--- config.mk ---
export PLATFORM = asap7
export DESIGN_NAME = l2_cache_control
export DESIGN_NICKNAME = d
export VERILOG_FILES = /design/src/rtl/l2_cache_control_pkg.sv /design/src/rtl/l2_cache_control_victim_sel.sv /design/src/rtl/l2_cache_control.sv
export SDC_FILE = /design/constraint.sdc
export NUM_CORES = 1
export LEC_CHECK = 0
export BUFFER_PORTS_ARGS = -buffer_cell BUFx2_ASAP7_75t_R
export CAP_MARGIN = 25
export CELL_PAD_IN_SITES_DETAIL_PLACEMENT = 0
export CELL_PAD_IN_SITES_GLOBAL_PLACEMENT = 1
export CORE_MARGIN = 1.2
export CORE_UTILIZATION = 38
export CORNER = BC
export CTS_CLUSTER_SIZE = 28
export DETAILED_ROUTE_END_ITERATION = 7
export PLACE_DENSITY_LB_ADDON = 0.1
export SLEW_MARGIN = 15
export SYNTH_ARGS = -nofsm -noshare
export SYNTH_HDL_FRONTEND = slang
export SYNTH_SLANG_ARGS = --single-unit
--- constraint.sdc ---
# times in ps, capacitances in fF
create_clock -name clk -period 324 [get_ports clk]
set_clock_uncertainty 10 [all_clocks]
set_input_delay 48.6 -clock clk [delete_from_list [all_inputs] [get_ports clk]]
set_output_delay 48.6 -clock clk [all_outputs]
set_load 2 [all_outputs]
--- src/rtl/l2_cache_control_pkg.sv ---
// Shared types for the L2 cache controller: datapath mux selects, FSM state and counter helpers.
// The mux select packages describe the datapath's existing mux encodings.
package pmem_addr_mux;
  typedef enum logic [3:0] {
    cpu,
    dirty_0_write,
    dirty_1_write,
    dirty_2_write,
    dirty_3_write,
    dirty_4_write,
    dirty_5_write,
    dirty_6_write,
    dirty_7_write
  } pmem_addr_mux_sel_t;
endpackage

package data_in_mux;
  typedef enum logic {
    cacheline_adaptor,
    bus_adaptor
  } data_in_mux_sel_t;
endpackage

package data_write_en_mux;
  typedef enum logic [1:0] {
    idle,
    load_mem,
    cpu_write
  } data_write_en_mux_sel_t;
endpackage

package l2_ctrl_types;
  localparam int unsigned NumWays = 8;

  typedef enum logic [1:0] {
    StIdle,
    StCheck,
    StWriteback,
    StFill
  } l2_state_e;

  function automatic logic [31:0] sat_inc(input logic [31:0] count);
    return (count == 32'hFFFF_FFFF) ? count : count + 32'd1;
  endfunction

  // dirty_N_write encodings follow cpu in order, so the way index maps directly.
  function automatic pmem_addr_mux::pmem_addr_mux_sel_t dirty_write_sel(input logic [2:0] way);
    return pmem_addr_mux::pmem_addr_mux_sel_t'({1'b0, way} + 4'd1);
  endfunction
endpackage

--- src/rtl/l2_cache_control_victim_sel.sv ---
// Combinational victim choice for a miss and one-hot-to-binary encoding of the hit way.
module l2_victim_sel
  import l2_ctrl_types::*;
(
  input  logic [NumWays-1:0] valid_out,
  input  logic [NumWays-1:0] dirty_out,
  input  logic [NumWays-1:0] way_hit,
  input  logic [2:0]         plru,
  output logic [2:0]         victim,
  output logic               victim_dirty,
  output logic [2:0]         hit_way
);

  // Scan downwards so the lowest-index invalid way wins; plru only when every way is valid.
  always_comb begin
    victim = plru;
    for (int i = NumWays - 1; i >= 0; i--) begin
      if (!valid_out[i]) victim = 3'(i);
    end
  end

  always_comb begin
    hit_way = 3'd0;
    for (int i = 0; i < NumWays; i++) begin
      if (way_hit[i]) hit_way = 3'(i);
    end
  end

  assign victim_dirty = valid_out[victim] & dirty_out[victim];

endmodule

--- src/rtl/l2_cache_control.sv ---
// L2 cache controller: hit/miss handling, dirty writeback, line fill and saturating perf counters.
module l2_cache_control
  import pmem_addr_mux::*;
  import data_in_mux::*;
  import data_write_en_mux::*;
  import l2_ctrl_types::*;
(
  input  logic                   clk,
  input  logic                   rst,
  input  logic                   mem_read,
  input  logic                   mem_write,
  output logic                   mem_resp,
  output logic                   pmem_read,
  output logic                   pmem_write,
  input  logic                   pmem_resp,
  input  logic                   hit,
  input  logic [NumWays-1:0]     way_hit,
  input  logic [NumWays-1:0]     valid_out,
  input  logic [NumWays-1:0]     dirty_out,
  input  logic [2:0]             plru,
  output logic [NumWays-1:0]     way_load,
  output logic [NumWays-1:0]     valid_load,
  output logic [NumWays-1:0]     valid_in,
  output logic [NumWays-1:0]     dirty_load,
  output logic [NumWays-1:0]     dirty_in,
  output logic                   lru_load,
  output logic [2:0]             mru,
  output logic [2:0]             way_sel,
  output pmem_addr_mux_sel_t     pmem_address_sel,
  output data_in_mux_sel_t       way_data_in_sel [NumWays],
  output data_write_en_mux_sel_t way_write_en_sel [NumWays],
  output logic [31:0]            hit_count,
  output logic [31:0]            miss_count
);

  l2_state_e   state_q, state_d;
  logic [2:0]  victim_q, victim_d;
  logic        refill_q, refill_d;
  logic [31:0] hit_count_q, hit_count_d;
  logic [31:0] miss_count_q, miss_count_d;

  logic [2:0]  sel_victim;
  logic        sel_victim_dirty;
  logic [2:0]  hit_way;

  l2_victim_sel u_victim_sel (
    .valid_out    (valid_out),
    .dirty_out    (dirty_out),
    .way_hit      (way_hit),
    .plru         (plru),
    .victim       (sel_victim),
    .victim_dirty (sel_victim_dirty),
    .hit_way      (hit_way)
  );

  always_comb begin
    state_d      = state_q;
    victim_d     = victim_q;
    refill_d     = refill_q;
    hit_count_d  = hit_count_q;
    miss_count_d = miss_count_q;
    case (state_q)
      StIdle: begin
        if (mem_read || mem_write) state_d = StCheck;
      end
      StCheck: begin
        if (hit) begin
          state_d     = StIdle;
          refill_d    = 1'b0;
          hit_count_d = sat_inc(hit_count_q);
        end else begin
          victim_d = sel_victim;
          refill_d = 1'b1;
          // A re-check after a fill belongs to the same request; count the miss once.
          if (!refill_q) miss_count_d = sat_inc(miss_count_q);
          state_d = sel_victim_dirty ? StWriteback : StFill;
        end
      end
      StWriteback: begin
        if (pmem_resp) state_d = StFill;
      end
      StFill: begin
        if (pmem_resp) state_d = StCheck;
      end
      default: state_d = StIdle;
    endcase
  end

  always_ff @(posedge clk) begin
    if (rst) begin
      state_q      <= StIdle;
      victim_q     <= 3'd0;
      refill_q     <= 1'b0;
      hit_count_q  <= 32'd0;
      miss_count_q <= 32'd0;
    end else begin
      state_q      <= state_d;
      victim_q     <= victim_d;
      refill_q     <= refill_d;
      hit_count_q  <= hit_count_d;
      miss_count_q <= miss_count_d;
    end
  end

  // Outputs are held at defaults while rst is high so a coincident pmem_resp writes nothing.
  always_comb begin
    mem_resp         = 1'b0;
    pmem_read        = 1'b0;
    pmem_write       = 1'b0;
    way_load         = '0;
    valid_load       = '0;
    valid_in         = '0;
    dirty_load       = '0;
    dirty_in         = '0;
    lru_load         = 1'b0;
    mru              = 3'd0;
    way_sel          = 3'd0;
    pmem_address_sel = cpu;
    for (int i = 0; i < NumWays; i++) begin
      way_data_in_sel[i]  = cacheline_adaptor;
      way_write_en_sel[i] = idle;
    end
    if (!rst) begin
      case (state_q)
        StCheck: begin
          if (hit) begin
            mem_resp = 1'b1;
            lru_load = 1'b1;
            mru      = hit_way;
            way_sel  = hit_way;
            if (mem_write) begin
              way_data_in_sel[hit_way]  = bus_adaptor;
              way_write_en_sel[hit_way] = cpu_write;
              dirty_load[hit_way]       = 1'b1;
              dirty_in[hit_way]         = 1'b1;
            end
          end
        end
        StWriteback: begin
          pmem_write       = 1'b1;
          way_sel          = victim_q;
          pmem_address_sel = dirty_write_sel(victim_q);
        end
        StFill: begin
          pmem_read                 = 1'b1;
          way_data_in_sel[victim_q] = cacheline_adaptor;
          if (pmem_resp) begin
            way_write_en_sel[victim_q] = load_mem;
            way_load[victim_q]         = 1'b1;
            valid_load[victim_q]       = 1'b1;
            valid_in[victim_q]         = 1'b1;
            dirty_load[victim_q]       = 1'b1;
          end
        end
        default: ;
      endcase
    end
  end

  assign hit_count  = hit_count_q;
  assign miss_count = miss_count_q;

endmodule

==> results by group, run 1 <==
Status
  – Status: finished clean

Layout
  – Share of layout cells above drive strength 1: 45.3%
  – Synthesis-to-finish area growth: 22.5%
  – # diodes: 0
  – Nets: 695
  – Most frequent cells in the layout: BUFx2, INVx1, DFFHQNx1, AND3x1, AND2x2
  – Commonest non-fill, non-tap cell in the layout: BUFx2
  – Sequential cell area: 20.4 µm²
  – Multi-input logic area: 32.9 µm²
  – Post-route cell area: 75.2 µm²
  – Layout filler cell count: 887

Critical path
  – Critical Path RT: 265 ps
  – Startpoint types: flip-flop
  – CP arrival: 249 ps
  – Crit end category: primary output
  – WS Path Type: reg -> out
  – Worst-path maximum fanout: 9

Routing
  – Via density: 6.41
  – Routed wl M3: 632 µm
  – Vias post-DR: 4,865
  – Routed WL per cell: 1.88 µm
  – M2 WL: 584 µm
  – Post-route DRC violation count: 0
  – Detailed Routing Iterations Pass 1: 4
  – Initial DRC count: 119
  – WL final: 1.43 mm
  – Post-route ant nets: 0
  – M4 WL: 130 µm

Clocking
  – CTS tree: built
  – Clock tree buffer depth: 2
  – Worst-skew pair later-pin latency: 48 ps
  – CTS root buffer: BUFx4
  – # Post-CTS Setup Buffers: 0
  – Clock H-tree levels: 3
  – Clock sink total: 70
  – Clk slew on worst S/H paths: 18 ps
  – CTS Buf Count: 9

Yosys
  – Yosys top cell area share: 33.3%
  – Synth cell types: 29
  – Synth warnings: 1
  – Largest cells by area after synthesis: DFFHQNx1, BUFx2, INVx1
  – Syn_nets: 564
  – Largest family of logic cells by synthesized area: simple AND/OR/NAND/NOR gates
  – Simple-Gate Fraction of Synth Area: 35.2%
  – Syn_area_per_cell: 0.116 µm²
  – Yosys reg bits: 70
  – Mapped Cells: 531
  – Compound-Gate Fraction of Synth Area: 11.8%
  – Post-synthesis xor/xnor area fraction: 6.61%
  – Post-synthesis adder-cell area fraction: 0%
  – Mapped cell area: 61.4 µm²
  – Sequential share of the synthesized area: 33.3%
  – Area leader, netlist: DFFHQNx1

STA
  – Achievable clock frequency: 3250 MHz
  – Max-slew violation count: 0
  – Hold Fails Final Rpt: 0
  – Final setup TNS: 0 ps
  – Tightest Pin Transition: 80.4 ps
  – Rel. slew slack: 74.9%
  – Endpoints failing setup: 0
  – Final hold slack: 10.5 ps
  – Minimum clock period: 308 ps
  – RSZ-0062 raised after global routing: no
  – Fin crit share: 95.0%

Min path
  – Worst hold path type: in -> reg

Power and ir drop
  – Total power: 700 µW
  – Peak supply drop: 0.00275 V
  – PD cells: 9320 nW/µm²
  – Leakage Power: 49.2 nW

Floorplanning
  – Ports: 175
  – Initial Util: 39.1%
  – DIE HEIGHT: 15.1 µm
  – Die area: 228 µm²
  – Total core area: 157 µm²
  – Rows: 46
  – Die X: 15.1 µm

Placement
  – I/O Buffers: 173
  – Final GP Congestion: 0.521
  – HPWL after detailed placement: 1.14 mm
  – Placed Area: 72.8 µm²

Global route
  – Largest net degree at the start of global routing: 36
  – First-pass GRT wire length: 2.21 mm
  – Grt total ovfl: 0
  – Via count of the first global-routing pass: 4,588
  – Total track usage: 7.54%

Flow run
  – MaxCap Viol Count: 0
routing by layer:
| layer | track usage (%) | share of wire (%) | vias to the layer above |
|---|---|---|---|
| M4 | 3.16 | 9.1 | 92 |
| M7 | 0 | 0 | - |
| M2 | 16.8 | 41 | 2537 |
| M6 | 0 | 0 | 0 |
| M3 | 14.1 | 44 | 254 |
| M1 | - | - | 1982 |
| M5 | 2.82 | 5.5 | 0 |
cell type report:
cell class,count,area share (%)
multi-input cells,316,43.8
flip-flops and latches,70,27.2
repair buffers,178,17.3
inverters,87,5.08
well taps,92,3.57
clock buffers,12,2.54
clock inverters,4,0.504
worst max-delay path: stages (launching register included):
cell      delay, ps
DFFHQNx2         57
INVx2            16
AND3x2           32
NAND2x1          15
INVx1            16
AND4x1           31
OR2x2            17
BUFx2            14
registers in the layout, indices dropped and copies added (netlist names):
register    cells
hit_count      32
miss_count     32
victim_q        3
state_q         2
refill_q        1
cells by family (layout without fill, tap and decap cells):
group,count (synthesis),count (layout)
buffers and inverters,145,281
AND/OR/NAND/NOR,227,227
flip-flops,70,70
XOR/XNOR,25,25
AO/OA/AOI/OAI,64,64
Yosys cell counts:
cell type	n
AND2x2	36
AND2x4	2
AND3x1	43
AND3x2	2
AND4x1	5
AND5x1	1
AO21x1	13
AOI211x1	5
AOI21x1	10
BUFx2	57
BUFx3	1
DFFHQNx1	70
INVx1	87
NAND2x1	26
NAND3x1	2
NOR2x1	12
NOR3x1	6
OA211x2	10
OA21x2	10
OAI21x1	16
OR2x2	17
OR3x1	29
OR3x2	3
OR3x4	1
OR4x1	29
OR5x1	11
OR5x2	2
XNOR2x1	3
XNOR2x2	22
through the flow:
step	cells	setup WS [ps]	util (%)
final	759	16.3	47.9
after global routing	759	3.96	47.9
after CTS	759	5.26	47.9
after detailed placement	742	45.5	46.4
after global placement	742	46.9	46.4
after floorplan	531	58.1	-
worst paths after layout:
check                                    from                          end  slack [ps]  depth (start not counted)
setup reg to reg    hit_count[0]$_SDFFE_PP0P_   hit_count[31]$_SDFFE_PP0P_          45                          6
hold reg to reg   miss_count[31]$_SDFFE_PP0P_  miss_count[31]$_SDFFE_PP0P_          29                          1
setup / recovery      state_q[0]$_SDFFE_PP0P_                dirty_load[6]          16                          7
hold / removal                            rst     victim_q[2]$_SDFFE_PP0P_          11                          3
report_power, final:
group          leakage (nW)  switching (mW)  internal (mW)
sequential             11.6         0.00638          0.329
combinational          35.6          0.0362         0.0295
clock                  1.98           0.135          0.164
total                  49.2           0.177          0.523
repair_timing:
item / 4_1_cts / 5_1_grt
cloned: 0 / 0
endpoints found under the setup margin: 2 / 2
gates resized for setup: 2 / 1
endpoints found under the hold margin: 1 / 0
hold buffers: 1 / 0
Note: power is estimated with default switching activity, not from simulation.
==> run 2, diff against run 1 <==
- ABC_AREA: default -> 1
- CORE_UTILIZATION: 38 -> 43
- clock period: 324 -> 375 ps (I/O delays scaled with it)
==> run 2 against run 1 <==
Clock-buffer cell count unchanged. Non-clock buffer count increased by 2. Clock power decreased by 27%. Wire length increased by 19%. Area after synthesis increased by 25%. Core utilization increased by 3.9 points. Sequential power decreased by 9.0%. Flip-flop and latch count unchanged. Cell count increased by 20%.
==> results by group, run 2 <==
Floorplanning
  – Ports: 175 (unchanged)
  – Die X: 15.8 µm (+4.3%)
  – DIE HEIGHT: 15.8 µm (+4.3%)
  – Total core area: 172 µm² (+9.7%)
  – Rows: 48 (+4.3%)
  – Initial Util: 44.6% (+5.5 points)
  – Die area: 248 µm² (+8.8%)

Power and ir drop
  – Flop pwr share: 45.9% (-2.0 points)
  – Leakage Power: 56.9 nW (+16%)
  – Clock network power share: 32.8% (-9.9 points)
  – Total power: 664 µW (-5.3%)
  – Peak supply drop: 0.00236 V (-14%)
  – Sw power: 204 µW (+15%)
  – P_int: 459 µW (-12%)
  – PD cells: 7440 nW/µm² (-20%)
  – Switching share of power: 30.8% (+5.4 points)
  – Comb power frac: 21.3% (+12 points)

Critical path
  – CP Cell Sequence: INVx1 > AND3x1 > INVx1 > NOR2x1 > AND3x1 > AO21x1 > BUFx2
  – Startpoint types: flip-flop
  – Worst-path maximum fanout: 8 (-1)
  – WS Path Type: reg -> out
  – Crit end category: primary output
  – Crit-path slowest cell: DFFHQNx1
  – Delay-heaviest family, CP: simple AND/OR/NAND/NOR gates
  – Critical Path RT: 309 ps (+43 ps)
  – Max stage delay on crit path: 50 ps (-6 ps)
  – CP arrival: 256 ps (+7 ps)
  – Buffers & Inverters on Critical Path: 3 (unchanged)

Yosys
  – Area leader, netlist: DFFHQNx1
  – Simple-Gate Fraction of Synth Area: 36.1% (+0.87 points)
  – Synth cell types: 32 (+10%)
  – Compound-Gate Fraction of Synth Area: 18.4% (+6.6 points)
  – Syn_nets: 718 (+27%)
  – Mapped cell area: 76.7 µm² (+25%)
  – Mapped Cells: 685 (+29%)
  – Top FF cell, synth: DFFHQNx1
  – Post-synthesis adder-cell area fraction: 0% (unchanged)
  – Largest cells by area after synthesis: DFFHQNx1, NAND2x1, AOI21x1
  – Most common cell in the netlist: INVx1
  – Yosys top cell area share: 26.6% (-6.7 points)
  – Largest family of logic cells by synthesized area: simple AND/OR/NAND/NOR gates
  – Top post-synthesis cells by count: INVx1, NAND2x1, DFFHQNx1
  – Post-synthesis xor/xnor area fraction: 5.23% (-1.4 points)
  – Synth warnings: 1 (unchanged)
  – Sequential share of the synthesized area: 26.6% (-6.7 points)
  – Fraction of registers with async set/reset: 0% (unchanged)
  – Syn_area_per_cell: 0.112 µm² (-3.1%)
  – Yosys reg bits: 70 (unchanged)

STA
  – Tightest Pin Transition: 130 ps (+49.5 ps)
  – Final hold slack: 22.7 ps (+12.1 ps)
  – RSZ-0062 raised after global routing: no
  – Endpoints failing setup: 0 (unchanged)
  – Minimum clock period: 323 ps
  – PnR worst setup slack: 52.4 ps (+36.1 ps)
  – Achievable clock frequency: 3100 MHz
  – Rel. slew slack: 59.4% (-15 points)
  – Final setup TNS: 0 ps (unchanged)
  – Max-slew violation count: 0 (unchanged)
  – Hold Fails Final Rpt: 0 (unchanged)
  – Fin crit share: 86.0%

Global route
  – Total track usage: 8.39% (+0.85 points)
  – Via count of the first global-routing pass: 5,627 (+23%)
  – Largest net degree at the start of global routing: 42 (+17%)
  – Grt total ovfl: 0 (unchanged)
  – First-pass GRT wire length: 2.71 mm (+22%)

Routing
  – WL final: 1.70 mm (+19%)
  – Post-route DRC violation count: 0 (unchanged)
  – Detailed Routing Iterations Pass 1: 4 (unchanged)
  – Vias post-DR: 5,831 (+20%)
  – M4 WL: 131 µm (+0.77%)
  – Routed WL per cell: 1.86 µm (-1.2%)
  – M2 WL: 628 µm (+7.5%)
  – Via density: 6.39 (-0.36%)
  – Initial DRC count: 53 (-55%)
  – Routed wl M3: 825 µm (+31%)
  – Post-route ant nets: 0 (unchanged)

Flow run
  – MaxCap Viol Count: 0 (unchanged)

Placement
  – Placed Area: 87.5 µm² (+20%)
  – HPWL after detailed placement: 1.38 mm (+21%)
  – Final GP Congestion: 0.547 (+4.9%)
  – Worst slack, placed: 74.3 ps (+28.8 ps)
  – Total placed cells including tap cells: 901 (+21%)
  – I/O Buffers: 173 (unchanged)

Layout
  – # diodes: 0 (unchanged)
  – Synthesis-to-finish area growth: 16.3%
  – Post-route insts no fill: 913 (+20%)
  – Post-route cell area: 89.2 µm² (+19%)
  – Final core occ: 51.8% (+3.9 points)
  – Most frequent cells in the layout: BUFx2, INVx1, NAND2x1, DFFHQNx1, NOR2x1
  – Share of layout cells above drive strength 1: 36.7% (-8.6 points)
  – Nets: 849 (+22%)
  – Commonest non-fill, non-tap cell in the layout: BUFx2

Clocking
  – # Post-CTS Setup Buffers: 0 (unchanged)
  – Clk slew on worst S/H paths: 15 ps (-3 ps)
  – Clock sink total: 70 (unchanged)
  – CTS root buffer: BUFx4
  – Clock H-tree levels: 3 (unchanged)
  – CTS Buf Count: 9 (unchanged)
  – Clock tree buffer depth: 2 (unchanged)
  – CTS tree: built
  – Hold_buf cts: 0 (-1)
  – Worst-skew pair later-pin latency: 48 ps (about the same)
  – Post-cts sizing count: 0 (-2)

Min path
  – Worst hold path type: in -> reg

Status
  – Status: finished clean
==> run 2: power groups by stage <==
| stage | Clock, mW | Combinational (mW) | Sequential [mW] |
|---|---|---|---|
| floorplan | 0 | 0.126 | 0.312 |
| global placement | 0 | 0.142 | 0.315 |
| detailed placement | 0 | 0.142 | 0.315 |
| CTS | 0.221 | 0.143 | 0.305 |
| global route | 0.228 | 0.149 | 0.305 |
| finish | 0.218 | 0.141 | 0.305 |
==> run 2: cell families (layout without fill, tap and decap cells) <==
logic type	count (synthesis)	count (layout)
XOR/XNOR	25	25
AO/OA/AOI/OAI	129	129
flip-flops	70	70
AND/OR/NAND/NOR	288	288
buffers and inverters	173	305
==> run 2: per-layer routing <==
metal	up-vias	track usage (%)	part of all wire (%)
M1	2371	-	-
M2	3013	17.5	37
M3	314	17.2	49
M4	133	3.18	7.7
M5	0	2.90	6.5
M6	0	0	0
M7	-	0	0
==> run 2: path summary, 6_finish.rpt <==
path / from / to / slack (ps) / depth (start not counted)
max: state_q[0]$_SDFFE_PP0P_ / dirty_load[6] / 52 / 7
min: rst / victim_q[2]$_SDFFE_PP0P_ / 23 / 3
max reg2reg: miss_count[0]$_SDFFE_PP0P_ / miss_count[7]$_SDFFE_PP0P_ / 75 / 10
min reg2reg: hit_count[7]$_SDFFE_PP0P_ / hit_count[7]$_SDFFE_PP0P_ / 27 / 1
==> run 2: cell type report <==
| class | count | area (µm²) |
|---|---|---|
| clock buffers | 12 | 1.71 |
| inverters | 113 | 5.18 |
| repair buffers | 180 | 13.3 |
| flip-flops and latches | 70 | 20.4 |
| fillers | 1007 | 82.9 |
| well taps | 96 | 2.80 |
| multi-input cells | 442 | 45.8 |
==> run 2: worst register-to-register path, stage delays in order, from the launching register on <==
cell      delay, ps
DFFHQNx1         53
NOR2x2           19
NAND2x2          22
NOR2x2           20
NAND3x2          21
NOR3x2           22
NAND3x1          25
OAI21x1          37
BUFx6f           34
NAND2x1          23
AOI21x1           9
==> run 3, diff against run 2 <==
- CORE_ASPECT_RATIO: default -> 0.5
- REMOVE_ABC_BUFFERS: default -> 1
==> run 3 against run 2 <==
Total power decreased by 0.45%. Global-route usage about the same. Via count shrank 1.1%. Largest cell class unchanged. Critical path type unchanged. First-iteration DRC count grew 28%. Worst setup slack lost 1.2 ps. Sequential share of layout area rose by 0.20 points. Die area rose by 1.6%. Largest power group unchanged.
==> results by group, run 3 (synthesis results as in run 2) <==
Clocking
  – Clock tree buffer depth: 2 (unchanged)
  – CTS Buf Count: 9 (unchanged)
  – CTS tree: built
  – # Post-CTS Setup Buffers: 0 (unchanged)
  – Clock H-tree levels: 3 (unchanged)
  – Clock sink total: 70 (unchanged)
  – Hold_buf cts: 0 (unchanged)
  – Post-cts sizing count: 0 (unchanged)
  – Worst-skew pair later-pin latency: 47 ps (about the same)
  – Clk slew on worst S/H paths: 20 ps (+4 ps)
  – CTS root buffer: BUFx4

STA
  – Achievable clock frequency: 3090 MHz (-0.39%)
  – Rel. slew slack: 56.9% (-2.5 points)
  – Hold Fails Final Rpt: 0 (unchanged)
  – Max-slew violation count: 0 (unchanged)
  – Final hold slack: 24.7 ps (+2.00 ps)
  – Tightest Pin Transition: 138 ps (+7.88 ps)
  – RSZ-0062 raised after global routing: no
  – Minimum clock period: 324 ps (+1.25 ps)
  – Final setup TNS: 0 ps (unchanged)
  – Fin crit share: 86.4% (+0.33 points)
  – Endpoints failing setup: 0 (unchanged)

Global route
  – Grt total ovfl: 0 (unchanged)
  – First-pass GRT wire length: 2.74 mm (+1.1%)
  – Via count of the first global-routing pass: 5,592 (-0.62%)
  – Total track usage: 8.39% (about the same)
  – Largest net degree at the start of global routing: 42 (unchanged)

Layout
  – Commonest non-fill, non-tap cell in the layout: BUFx2
  – Layout filler cell count: 1,041 (+3.4%)
  – Most frequent cells in the layout: BUFx2, INVx1, NAND2x1, DFFHQNx1, NOR2x1
  – Nets: 849 (unchanged)
  – Post-route cell area: 88.5 µm² (-0.85%)
  – # diodes: 0 (unchanged)
  – Synthesis-to-finish area growth: 15.3%
  – Share of layout cells above drive strength 1: 37.0% (+0.31 points)

Floorplanning
  – Total core area: 173 µm² (+0.49%)
  – Ports: 175 (unchanged)
  – Die area: 252 µm² (+1.6%)
  – Die X: 21.3 µm (+35%)
  – Rows: 34 (-29%)
  – Initial Util: 44.3% (-0.22 points)
  – DIE HEIGHT: 11.8 µm (-25%)

Critical path
  – Worst-case reg-to-reg path depth: 11 (+1)
  – Worst reg-to-reg setup slack: 87 ps (+12 ps)
  – Startpoint types: flip-flop
  – Crit end category: primary output
  – Worst-path maximum fanout: 8 (unchanged)
  – CP arrival: 258 ps (about the same)
  – WS Path Type: reg -> out
  – Critical Path RT: 309 ps (about the same)

Routing
  – Via density: 6.49 (+1.6%)
  – Post-route DRC violation count: 0 (unchanged)
  – Post-route ant nets: 0 (unchanged)
  – Routed WL per cell: 1.95 µm (+5.0%)
  – Vias post-DR: 5,767 (-1.1%)
  – Initial DRC count: 68 (+28%)
  – WL final: 1.73 mm (+2.2%)
  – Detailed Routing Iterations Pass 1: 3 (-1)

Placement
  – HPWL after detailed placement: 1.39 mm (+0.54%)
  – Placed Area: 86.6 µm² (-1.0%)
  – I/O Buffers: 173 (unchanged)
  – Final GP Congestion: 0.555 (+1.6%)

Flow run
  – MaxCap Viol Count: 0 (unchanged)

Min path
  – Worst hold path type: in -> reg
  – Number of cells on the worst hold path: 3 (unchanged)

Power and ir drop
  – PD cells: 7470 nW/µm² (+0.40%)
  – Peak supply drop: 0.00291 V (+23%)
  – Leakage Power: 56.8 nW (-0.11%)

Status
  – Status: finished clean
==> run 3: changes by cell type in the layout (fill, tap and decap cells not counted), sizes merged <==
cell,before,now
INV,113,117
==> run 3: report_power, final <==
group | leakage, nW | internal, mW | switching, mW | total (mW)
combinational | 43.8 | 0.0493 | 0.0921 | 0.141
clock | 1.46 | 0.106 | 0.109 | 0.215
sequential | 11.5 | 0.293 | 0.0114 | 0.304
total | 56.8 | 0.448 | 0.213 | 0.661
==> run 3: layout make-up <==
cell class / count / area, µm² / share of cell area (%)
clock inverter: 4 / 0.321 / 0.363
clock buffer: 12 / 1.50 / 1.70
inverter: 113 / 5.18 / 5.85
timing repair buffer: 180 / 13.2 / 14.9
sequential: 70 / 20.4 / 23.1
multi-input combinational: 442 / 45.8 / 51.8
tap: 68 / 1.98 / 2.24
==> run 3: metal layers <==
layer	global-route usage [%]	wire, µm	up-vias	part of all wire [%]
M7	0	0	-	0
M6	0	0	0	0
M5	1.95	55	2	3.2
M4	6.62	266	71	15
M3	14.3	691	293	40
M2	18.5	719	3026	41
M1	-	-	2375	-
==> run 3: through the flow <==
step                utilization (%)  setup slack (ps)  cells  power [mW]
global placement               50.1              88.6    873       0.457
detailed placement             50.1              88.2    873       0.457
floorplan                         -              56.0    625       0.414
CTS                            51.1              50.0    889       0.666
global route                   51.1              39.0    889       0.682
finish                         51.1              51.2    889       0.661
==> run 3: critical path, stage by stage (launching register included) <==
cell	delay (ps)
DFFHQNx1	51
INVx1	19
AND3x1	40
INVx1	16
NOR2x1	22
AND3x1	31
AO21x1	14
BUFx2	15
==> run 3: path summary, 6_finish.rpt <==
kind	end	start
max	dirty_load[6]	state_q[0]$_SDFFE_PP0P_
min	victim_q[2]$_SDFFE_PP0P_	rst
max reg2reg	hit_count[14]$_SDFFE_PP0P_	hit_count[1]$_SDFFE_PP0P_
min reg2reg	miss_count[31]$_SDFFE_PP0P_	miss_count[31]$_SDFFE_PP0P_
